==> config.mk <==
export PLATFORM = ihp-sg13g2
export DESIGN_NAME = tictactoe_board
export DESIGN_NICKNAME = d
export VERILOG_FILES = /design/src/rtl/tictactoe_board.sv
export SDC_FILE = /design/constraint.sdc
export NUM_CORES = 1
export LEC_CHECK = 0
export BUFFER_PORTS_ARGS = -buffer_cell sg13g2_buf_2
export CAP_MARGIN = 20
export CORE_UTILIZATION = 45
export CTS_BUF_LIST = sg13g2_buf_16
export DETAILED_ROUTE_END_ITERATION = 8
export GPL_TIMING_DRIVEN = 0
export PLACE_DENSITY = 0.69
export SLEW_MARGIN = 30
export SYNTH_ARGS = -nofsm -noshare
export SYNTH_HDL_FRONTEND = slang
export SYNTH_SLANG_ARGS = --single-unit
export TNS_END_PERCENT = 10
==> constraint.sdc <==
create_clock -name clk -period 2.1 [get_ports clk]
set_input_delay 0.42 -clock clk [delete_from_list [all_inputs] [get_ports clk]]
set_output_delay 0.42 -clock clk [all_outputs]
set_load 0.02 [all_outputs]
==> src/rtl/tictactoe_board.sv <==
// Board-state owner for tic-tac-toe: validates moves, writes cells, judges win/draw from the detector.
// Latency: ack/err one cycle after acceptance; turn/game_over settle one cycle later (CHECK).
// Backpressure: move_ready is high only in PLAY; requests in CHECK/OVER are ignored, not queued.
module tictactoe_board (
  input  logic       clk,
  input  logic       rst,
  input  logic       new_game,
  input  logic       move_valid,
  input  logic [3:0] move_pos,
  output logic       move_ready,
  output logic       move_ack,
  output logic       move_err,
  input  logic       win_in,
  input  logic [1:0] winner_in,
  output logic [1:0] pos1,
  output logic [1:0] pos2,
  output logic [1:0] pos3,
  output logic [1:0] pos4,
  output logic [1:0] pos5,
  output logic [1:0] pos6,
  output logic [1:0] pos7,
  output logic [1:0] pos8,
  output logic [1:0] pos9,
  output logic [1:0] turn,
  output logic [3:0] move_count,
  output logic       game_over,
  output logic [1:0] result,
  output logic       draw
);

  typedef enum logic [1:0] {
    ST_PLAY  = 2'd0,
    ST_CHECK = 2'd1,
    ST_OVER  = 2'd2
  } state_t;

  state_t     r_state;
  state_t     w_state_nxt;

  logic [1:0] r_board [9];
  logic [1:0] r_turn;
  logic [3:0] r_count;
  logic [1:0] r_result;
  logic       r_draw;
  logic       r_ack;
  logic       r_err;

  logic       w_clear;
  logic       w_accept;
  logic       w_legal;
  logic       w_full;
  logic [8:0] w_sel;
  logic [8:0] w_free;

  // rst and new_game are interchangeable full clears
  assign w_clear  = rst | new_game;
  // an out-of-range position selects no cell, so it can never look free
  assign w_accept = (r_state == ST_PLAY) && move_valid && !w_clear;
  assign w_legal  = w_accept && |(w_sel & w_free);
  assign w_full   = (r_count == 4'd9);

  // one-hot decode of the requested cell and per-cell emptiness
  always_comb begin
    w_sel  = '0;
    w_free = '0;
    for (int i = 0; i < 9; i++) begin
      w_sel[i]  = (move_pos == 4'(i + 1));
      w_free[i] = (r_board[i] == 2'b00);
    end
  end

  // state register
  always_ff @(posedge clk) begin
    if (w_clear) r_state <= ST_PLAY;
    else         r_state <= w_state_nxt;
  end

  // next-state: a legal move forces a one-cycle CHECK before the next move
  always_comb begin
    w_state_nxt = r_state;
    case (r_state)
      ST_PLAY:  if (w_legal) w_state_nxt = ST_CHECK;
      ST_CHECK: w_state_nxt = (win_in || w_full) ? ST_OVER : ST_PLAY;
      ST_OVER:  w_state_nxt = ST_OVER;
      default:  w_state_nxt = ST_PLAY;
    endcase
  end

  // state-decoded outputs
  always_comb begin
    move_ready = (r_state == ST_PLAY);
    game_over  = (r_state == ST_OVER);
  end

  // board, turn, counters and result; a win on the last move outranks the draw
  always_ff @(posedge clk) begin
    if (w_clear) begin
      for (int i = 0; i < 9; i++) r_board[i] <= 2'b00;
      r_turn   <= 2'b01;
      r_count  <= 4'd0;
      r_result <= 2'b00;
      r_draw   <= 1'b0;
      r_ack    <= 1'b0;
      r_err    <= 1'b0;
    end else begin
      r_ack <= w_legal;
      r_err <= w_accept && !w_legal;
      if (w_legal) begin
        for (int i = 0; i < 9; i++) begin
          if (w_sel[i]) r_board[i] <= r_turn;
        end
        if (!w_full) r_count <= r_count + 4'd1;
      end
      if (r_state == ST_CHECK) begin
        if (win_in) begin
          r_result <= winner_in;
          r_draw   <= 1'b0;
        end else if (w_full) begin
          r_draw   <= 1'b1;
        end else begin
          r_turn   <= ~r_turn;
        end
      end
    end
  end

  assign move_ack   = r_ack;
  assign move_err   = r_err;
  assign turn       = r_turn;
  assign move_count = r_count;
  assign result     = r_result;
  assign draw       = r_draw;
  assign pos1       = r_board[0];
  assign pos2       = r_board[1];
  assign pos3       = r_board[2];
  assign pos4       = r_board[3];
  assign pos5       = r_board[4];
  assign pos6       = r_board[5];
  assign pos7       = r_board[6];
  assign pos8       = r_board[7];
  assign pos9       = r_board[8];

endmodule
==> results of run 1 <==
==> synth_stat cells, drive strengths merged <==
cell,count,area [sq um]
nand4,12,131
nor4,4,43.5
inv,5,27.2
nand2,28,203
nor2b,8,72.6
nor2,24,181
and3,1,12.7
xor2,2,29.0
a21oi,5,45.4
nor3,4,36.3
a21o,2,25.4
mux2,2,36.3
or4,1,14.5
or2,2,18.1
nand3,13,118
a22oi,3,32.5
nand2b,2,18.1
dfrbpq,31,1520
tiehi,1,7.26
o21ai,21,191
buf,11,163
a221oi,1,14.5
and2,4,38.1
==> worst max-delay path by stage <==
| stage | endpoint |
|---|---|
| CTS | r_board[0][0] |
| global route | r_board[0][0] |
| global placement | r_board[0][7] |
| floorplan | r_board[0][0] |
| detailed placement | r_board[0][0] |
| finish | r_board[0][0] |
==> per-layer routing <==
metal	GRT usage	part of all wire	up-vias	wire length [microns]
Metal4	0	0.0080	2	49
Metal5	0	0.00049	-	3
Metal1	-	-	821	-
Metal2	0.174	0.56	668	3430
Metal3	0.104	0.43	13	2670
==> power by group through the flow <==
stage	Clock, W	Combinational, W	Sequential (W)
floorplan	0	0.0000537	0.000812
global placement	0	0.0000802	0.000811
detailed placement	0	0.0000844	0.000811
CTS	0.000839	0.0000848	0.000805
global route	0.000861	0.0000960	0.000805
finish	0.000828	0.0000862	0.000805
==> kinds of logic (layout without fill, tap and decap cells) <==
kind of cell | count (synthesis) | count (layout)
xor gates and xnor gates | 2 | 2
DFF | 31 | 31
other | 1 | 31
muxes | 2 | 2
and+or+nand+nor | 103 | 103
buffers and inverters | 16 | 75
AOI/OAI and AO/OA | 32 | 32
==> stage by stage <==
stage | util | hold slack, ns
6_report | 0.631 | 0.289
2_1_floorplan | - | 0.326
3_5_place_dp | 0.566 | 0.283
4_1_cts | 0.631 | 0.290
3_3_place_gp | 0.556 | 0.276
5_1_grt | 0.631 | 0.304
==> state kept, by name, indices dropped and copies added, names as in the netlist <==
signal	count
r_board	18
move_count	4
turn	2
result	2
move_ack	1
draw	1
move_err	1
r_state	2
==> tightest hold or removal path: stages (launching register included) <==
cell      delay (ns)
dfrbpq_1        0.17
a21oi_1         0.05
nor2_1          0.04
==> cell type report <==
class / instances / area [sq um]
tie cells: 31 / 225
repair buffers: 49 / 428
inverters: 5 / 27.2
multi-input cells: 139 / 1260
clock inverters: 1 / 5.44
flip-flops and latches: 31 / 1520
plain buffers: 11 / 163
clock buffers: 9 / 408
fillers: 346 / 2360
==> run_results.csv, run 1 <==
group,metric,value,unit
run_status,status,"complete, no violations",
setup_path,crit_buf_inv,4,
setup_path,cp-start-kind,"input port",
yosys,yosysUniqueCellTypes,28,
floorplan,rows,21,
cells_and_area,nNetsFinal,288,
run,drv_cap,0,
global_routing,grt_start_max_net_pins,9,
timing,setup_tns,0,ns
timing,final_hold_viol_count,0,
global_routing,grt_usage,0.0672,
place,numPlacedInstances,266,
place,hpwl,4880,microns
place,port_buffers,40,
detailed_routing,antenna_left,0,
floorplan,taps,0,
detailed_routing,routed_wl,6160,microns
detailed_routing,vias,1504,
timing,report.final.slew_viol_count,0,
clock_tree,h-tree-depth,3,
yosys,synth.avg_cell_area,15.9,sq um
setup_path,max_stage_delay,0.21,ns
yosys,synthMuxAreaShare,0.0122,
timing,fmax,602,MHz
global_routing,gr-total-overflow,0,
yosys,yosys_warnings,1,
clock_tree,post-cts-setup-buffer-count,0,
pwr,power_leakage,172,nW
timing,post-route-worst-setup-slack,0.438,ns
setup_path,end_kind,"register",
cells_and_area,stdcell_count,276,
timing,rsz0062_at_grt,"no",
min_path,holdPathStages,2,
detailed_routing,wire_per_inst,22.3,microns
setup_path,crit_type,"in -> reg",
setup_path,cp-startpoint,"move_pos[1]",
floorplan,core_area,6400,sq um
pwr,ir_worst_vdd,2.35,mV
setup_path,path_cells,"buf_2 > and2_2 > a22oi_1 > nand2b_1 > nand3_1 > o21ai_1 > buf_4 > buf_16 > buf_1 > o21ai_1",
setup_path,r2r_end,"r_board[0][0]",
pwr,finalPower,0.00172,W
cells_and_area,final_common_cell,"buf_2",
setup_path,cp_common_cell,"o21ai_1",
floorplan,fp.dieW,116,microns
yosys,synth_comb_area_leader,"simple AND/OR/NAND/NOR gates",
timing,setup_viol,0,
timing,fin_crit_sh,0.791,
floorplan,die_y,116,microns
yosys,synth_area,2980,sq um
setup_path,crit_path_top_delay_cell,"buf_1",
pwr,power_frac_clock,0.482,
pwr,powerDensity,426,nW/um^2
setup_path,cp.required,2.13,ns
yosys,synth_xor_area_frac,0.00975,
detailed_routing,drt-initial-drc-count,69,
min_path,hold_class,"reg -> reg",
clock_tree,cts.clk_slew.worst_paths,0.02,ns
pwr,power_frac_comb,0.050,
yosys,synth_compound_area_frac,0.104,
setup_path,ff2ff_path_depth,9,
clock_tree,cts.hold.buffers_added,0,
yosys,syn_inst,187,
floorplan,initial_core_util,0.465,
place,place_area,3620,sq um
min_path,hold_start,"draw",
yosys,yosys.area_share.simple,0.298,
setup_path,reg2reg_slack,0.68,ns
yosys,yosysSeqAreaShare,0.510,
cells_and_area,final_cell_mix,"buf_2, dfrbpq_1, tiehi",
cells_and_area,drive_gt1_frac,0.217,
timing,worstMarginPinSlew,0.379,ns
setup_path,path_max_fanout,8,
pwr,p_int,0.00146,W
place,place_ws,0.286,ns
timing,drv_fanout,0,
clock_tree,clk_path_buf_depth,2,
global_routing,grt_antenna_before_repair,0,
setup_path,r2r-start,"r_board[0][6]",
pwr,p_sw,0.000263,W
clock_tree,cts_tree,"built",
yosys,yosys_register_bits,31,
detailed_routing,first_pass_iters,4,
floorplan,boundaryPins,42,
detailed_routing,via_per_inst,5.45,
place,place_congestion,0.485,
cells_and_area,fin_area,4040,sq um
global_routing,grt_pass1_vias,1588,
cells_and_area,area_growth,35.6,%
clock_tree,cts-root-buf,"buf_16",
timing,fin_crit,1.66,ns
pwr,p_sw_frac,0.153,
clock_tree,cts_sinks,31,
global_routing,grt_pass1_wl,9960,microns
floorplan,dieArea,13500,sq um
setup_path,crit_cells,10,
clock_tree,cts_resized,0,
clock_tree,cts_inserted_buffers,9,
pwr,pwr-share-seq,0.468,
setup_path,worstPathArrival,1.69,ns
clock_tree,insertion_delay,0.16,ns
detailed_routing,drc_errors,0,
timing,clock_skew,0.00421,ns
min_path,worstHoldEndpoint,"draw",
cells_and_area,diodes,0,
timing,max_slew_margin,0.849,
setup_path,cpLargestDelayFamily,"buffers and inverters",
Power figures use the tool's default switching activity.
==> run 2: changes to the inputs <==
--- a/config.mk
+++ b/config.mk
@@ -11,7 +11,7 @@
 export CTS_BUF_LIST = sg13g2_buf_16
 export DETAILED_ROUTE_END_ITERATION = 8
 export GPL_TIMING_DRIVEN = 0
-export PLACE_DENSITY = 0.69
+export PLACE_DENSITY = 0.72
 export SLEW_MARGIN = 30
 export SYNTH_ARGS = -nofsm -noshare
 export SYNTH_HDL_FRONTEND = slang
==> constraint.sdc (replaced) <==
create_clock -name clk -period 1.35 [get_ports clk]
set_input_delay 0.27 -clock clk [delete_from_list [all_inputs] [get_ports clk]]
set_output_delay 0.27 -clock clk [all_outputs]
set_load 0.02 [all_outputs]
==> run_results.csv, run 2 (synthesis gave the netlist of run 1 again) <==
group,metric,value,unit
timing,drv_fanout,0,
cells_and_area,area_growth,38.1,%
floorplan,core_area,6400,sq um
pwr,ir_worst_vdd,11.9,mV
floorplan,boundaryPins,42,
detailed_routing,first_pass_iters,4,
global_routing,grt_pass1_vias,1568,
global_routing,gr-total-overflow,0,
timing,final_hold_viol_count,0,
cells_and_area,multiInputGateArea,1280,sq um
setup_path,cp.required,1.38,ns
detailed_routing,via_per_inst,5.75,
detailed_routing,metal3_length,2780,microns
timing,worstMarginPinSlew,0.393,ns
clock_tree,cts.clk_slew.worst_paths,0.02,ns
floorplan,die_y,116,microns
run_status,status,"complete, no violations",
floorplan,initial_core_util,0.465,
clock_tree,cts-root-buf,"buf_16",
timing,fin_crit_sh,0.929,
setup_path,cp_common_cell,"o21ai_1",
cells_and_area,drive_gt1_frac,0.231,
place,place_ws,-0.316,ns
setup_path,worstPathArrival,1.28,ns
global_routing,grt_usage,0.0702,
detailed_routing,wire_per_inst,23.9,microns
timing,hold_ws,0.283,ns
cells_and_area,register_area,1520,sq um
global_routing,grt_pass1_wl,10300,microns
place,place_congestion,0.485,
min_path,worstHoldEndpoint,"result[0]",
cells_and_area,nNetsFinal,293,
global_routing,grt_start_max_net_pins,9,
floorplan,rows,21,
detailed_routing,routedLengthmetal2,3650,microns
setup_path,crit_path_top_delay_cell,"nand3_1",
setup_path,max_stage_delay,0.13,ns
floorplan,fp.dieW,116,microns
cells_and_area,diodes,0,
timing,post-route-worst-setup-slack,0.0963,ns
setup_path,r2r-start,"r_board[0][17]",
detailed_routing,routed_wl,6700,microns
min_path,hold_start,"winner_in[0]",
setup_path,end_kind,"register",
setup_path,path_max_fanout,8,
cells_and_area,top_register,"r_board",
cells_and_area,largest_reg_flops,18,
timing,setup_viol,0,
detailed_routing,vias,1617,
setup_path,crit_buf_inv,4,
timing,max_slew_margin,0.843,
cells_and_area,fillers,351,
setup_path,cp-start-kind,"input port",
cells_and_area,final_cell_mix,"buf_2, dfrbpq_1, tiehi",
timing,fmax,798,MHz
setup_path,r2r_end,"r_board[0][7]",
clock_tree,cts_inserted_buffers,9,
clock_tree,cts_tree,"built",
timing,fin_crit,1.25,ns
floorplan,dieArea,13500,sq um
pwr,power_leakage,167,nW
setup_path,ff2ff_path_depth,8,
global_routing,grt_antenna_before_repair,0,
clock_tree,h-tree-depth,3,
run,drv_cap,0,
setup_path,path_cells,"buf_2 > and2_2 > a22oi_1 > nand2b_1 > nand3_1 > o21ai_1 > buf_4 > buf_16 > buf_8 > o21ai_1",
floorplan,taps,0,
detailed_routing,drc_errors,0,
timing,setup_tns,0,ns
clock_tree,cts_sinks,31,
setup_path,reg2reg_slack,0.16,ns
detailed_routing,drt-initial-drc-count,85,
min_path,holdPathStages,3,
timing,report.final.slew_viol_count,0,
timing,clock_skew,0.00460,ns
clock_tree,insertion_delay,0.16,ns
place,port_buffers,40,
pwr,powerDensity,658,nW/um^2
detailed_routing,metal4_length,265,microns
setup_path,cpLargestDelayFamily,"buffers and inverters",
detailed_routing,antenna_left,0,
cells_and_area,final_common_cell,"buf_2",
min_path,hold_class,"in -> reg",
setup_path,cp-startpoint,"move_pos[1]",
clock_tree,clk_path_buf_depth,2,
place,hpwl,5070,microns
setup_path,crit_type,"in -> reg",
## run 2: changes by cell type in the layout (fill, tap and decap cells not counted), sizes merged
cell and delta:
buf +5
## run 2: how the worst max path moves through the flow
stage               slack, ns  depth (start not counted)            end
floorplan                0.21                          8  r_board[0][0]
global placement        -0.03                          9  r_board[0][4]
detailed placement      -0.32                         10  r_board[0][7]
CTS                      0.03                         10  r_board[0][7]
global route           -0.008                         10  r_board[0][5]
finish                    0.1                         10  r_board[0][7]
## run 2: cell type report
cell class,instances,area share
Inverter,5,0.00706
Clock buffer,9,0.0993
Sequential cell,31,0.369
Multi-Input combinational cell,139,0.310
Buffer,11,0.0397
Timing Repair Buffer,54,0.119
Clock inverter,1,0.00132
Tie cell,31,0.0547
## run 2: what timing repair did
item / 4_1_cts / 5_1_grt
setup buffers: 1 / 4
pin swaps: 0 / 6
hold buffers: 0 / 0
resized for setup: 2 / 5
endpoints found under the setup margin: 8 / 15
endpoints found under the hold margin: 0 / 0
## run 2: through the flow
stage | cells | util | power [W] | area [sq um]
2_1_floorplan | 217 | - | 0.00135 | 3200
3_3_place_gp | 257 | 0.556 | 0.00138 | 3560
3_5_place_dp | 266 | 0.566 | 0.00139 | 3620
4_1_cts | 277 | 0.633 | 0.00271 | 4050
5_1_grt | 281 | 0.643 | 0.00278 | 4110
6_report | 281 | 0.643 | 0.00271 | 4110
## run 2: report_power, final
| group | switching, W | internal, W |
|---|---|---|
| Clock | 0.000340 | 0.000967 |
| Combinational | 0.0000902 | 0.0000577 |
| Sequential | 0.00000267 | 0.00125 |
## run 2: worst reg2reg max path: stages (launching register included)
cell and delay [ns]:
dfrbpq_1 0.21, nor4_2 0.05, o21ai_1 0.15, nand3_1 0.17, o21ai_1 0.13, buf_4 0.13, buf_16 0.07, buf_8 0.08
o21ai_1 0.07
## run 2: per-layer routing
metal   vias to the layer above  part of all wire  global-route usage
Metal2                      728              0.54               0.188
Metal4                        2             0.040                   0
Metal5                        -           0.00060                   0
Metal3                       58              0.41               0.104
Metal1                      829                 -                   -
==> run 3: changes to the inputs <==
--- a/config.mk
+++ b/config.mk
@@ -11,7 +11,8 @@
 export CTS_BUF_LIST = sg13g2_buf_16
 export DETAILED_ROUTE_END_ITERATION = 8
 export GPL_TIMING_DRIVEN = 0
-export PLACE_DENSITY = 0.72
+export PLACE_DENSITY_LB_ADDON = 0.08
+export SETUP_SLACK_MARGIN = 0.15
 export SLEW_MARGIN = 30
 export SYNTH_ARGS = -nofsm -noshare
 export SYNTH_HDL_FRONTEND = slang
==> run_results.csv, run 3 (synthesis gave the netlist of run 1 again) <==
group,metric,value,unit
run_status,status,"complete, no violations",
cells_and_area,area_growth,41.5,%
detailed_routing,via_per_inst,5.59,
timing,fmax,849,MHz
detailed_routing,drt-initial-drc-count,104,
detailed_routing,routed_wl,6620,microns
clock_tree,clk_path_buf_depth,2,
timing,setup_viol,0,
global_routing,grt_pass1_wl,10300,microns
setup_path,path_max_fanout,8,
timing,report.final.slew_viol_count,0,
global_routing,grt_antenna_before_repair,0,
timing,drv_fanout,0,
clock_tree,cts.clk_slew.worst_paths,0.02,ns
pwr,power_leakage,158,nW
cells_and_area,largest_reg_flops,18,
floorplan,initial_core_util,0.465,
setup_path,path_cells,"buf_4 > and2_2 > a22oi_1 > nand2b_1 > nand3_1 > o21ai_1 > buf_4 > buf_16 > buf_8 > o21ai_1",
setup_path,cp.required,1.38,ns
detailed_routing,wire_per_inst,23.1,microns
setup_path,r2r-start,"r_board[0][0]",
detailed_routing,antenna_left,0,
setup_path,crit_type,"in -> reg",
clock_tree,insertion_delay,0.16,ns
setup_path,ff2ff_path_depth,7,
detailed_routing,metal4_length,267,microns
cells_and_area,final_common_cell,"buf_2",
detailed_routing,vias,1599,
clock_tree,cts_tree,"built",
timing,rsz0062_at_grt,"yes",
global_routing,grt_usage,0.0696,
cells_and_area,fillers,356,
global_routing,grt_start_max_net_pins,9,
setup_path,cp-startpoint,"move_pos[1]",
floorplan,dieArea,13500,sq um
cells_and_area,fin_area,4210,sq um
run,drv_cap,0,
timing,final_hold_viol_count,0,
detailed_routing,drc_errors,0,
pwr,finalPower,0.00270,W
pwr,powerDensity,642,nW/um^2
clock_tree,cts-root-buf,"buf_16",
place,place_congestion,0.489,
place,place_area,3620,sq um
place,place_ws,-0.276,ns
floorplan,rows,21,
setup_path,worstPathArrival,1.21,ns
floorplan,boundaryPins,42,
detailed_routing,metal3_length,2690,microns
detailed_routing,top_layer,"Metal4",
global_routing,grt_pass1_vias,1575,
timing,post-route-worst-setup-slack,0.172,ns
setup_path,reg2reg_slack,0.19,ns
pwr,ir_worst_vdd,8.35,mV
timing,max_slew_margin,0.859,
timing,worstMarginPinSlew,0.354,ns
setup_path,crit_path_top_delay_cell,"buf_4",
setup_path,r2r_end,"move_count[2]",
timing,fin_crit_sh,0.872,
timing,clock_skew,0.00136,ns
cells_and_area,top_register,"r_board",
cells_and_area,diodes,0,
cells_and_area,final_cell_mix,"buf_2, tiehi, nand2_1",
timing,fin_crit,1.18,ns
floorplan,core_area,6400,sq um
detailed_routing,routedLengthmetal2,3660,microns
setup_path,end_kind,"register",
floorplan,fp.dieW,116,microns
setup_path,max_stage_delay,0.13,ns
place,port_buffers,40,
setup_path,endpoint,"r_board[0][5]",
floorplan,taps,0,
clock_tree,h-tree-depth,3,
detailed_routing,first_pass_iters,4,
clock_tree,cts_inserted_buffers,9,
cells_and_area,nNetsFinal,298,
min_path,hold_class,"in -> reg",
setup_path,cp-start-kind,"input port",
cells_and_area,drive_gt1_frac,0.280,
floorplan,die_y,116,microns
place,hpwl,4980,microns
clock_tree,cts_sinks,31,
global_routing,gr-total-overflow,0,
-- run 3: cell types whose count changed in the layout (fill, tap and decap cells not counted), sizes merged --
cell and change:
buf +5
-- run 3: worst min-delay path by stage --
stage                 start         to  slack (ns)  cells past startpoint
3_5_place_dp           draw       draw        0.29                      2
3_3_place_gp           draw       draw        0.28                      2
6_report       winner_in[1]  result[1]        0.29                      3
2_1_floorplan          draw       draw        0.33                      2
4_1_cts        winner_in[1]  result[1]        0.28                      3
5_1_grt        winner_in[1]  result[1]        0.29                      3
-- run 3: power by group --
group / switching (W) / total [W] / internal (W)
Combinational: 0.0000923 / 0.000157 / 0.0000642
Sequential: 0.00000282 / 0.00125 / 0.00125
Clock: 0.000326 / 0.00129 / 0.000967
Total: 0.000421 / 0.00270 / 0.00228
-- run 3: metal layers --
layer / vias up / GRT usage
Metal1: 843 / -
Metal2: 707 / 0.190
Metal3: 49 / 0.101
Metal4: 0 / 0
Metal5: - / 0
-- run 3: metrics by stage --
step	cells	setup TNS [ns]	hold slack [ns]	util
finish	286	0	0.286	0.658
CTS	279	0	0.280	0.637
detailed placement	266	-2.12	0.286	0.566
global placement	257	-0.242	0.277	0.556
global route	286	0	0.290	0.658
floorplan	217	0	0.326	-
-- run 3: final cells by class --
| type | count | area [sq um] | share of cell area |
|---|---|---|---|
| clock buffers | 9 | 408 | 0.0969 |
| flip-flops and latches | 31 | 1530 | 0.364 |
| clock inverters | 1 | 5.44 | 0.00129 |
| plain buffers | 11 | 172 | 0.0409 |
| inverters | 5 | 29.0 | 0.00689 |
| multi-input cells | 139 | 1310 | 0.310 |
| repair buffers | 59 | 533 | 0.127 |
| tie cells | 31 | 225 | 0.0534 |
-- run 3: critical path, delay by kind of cell --
family	cells	cell delay (ns)
AO/OA/AOI/OAI	3	0.27
AND/OR/NAND/NOR	3	0.31
buffers and inverters	4	0.36
-- run 3: timing repair --
| item | 4_1_cts | 5_1_grt |
|---|---|---|
| setup endpoints to repair | 13 | 26 |
| pin swaps | 3 | 14 |
| gates cloned | 0 | 0 |
| hold buffers | 0 | 0 |
| setup buffers | 3 | 7 |
| resized for setup | 6 | 19 |
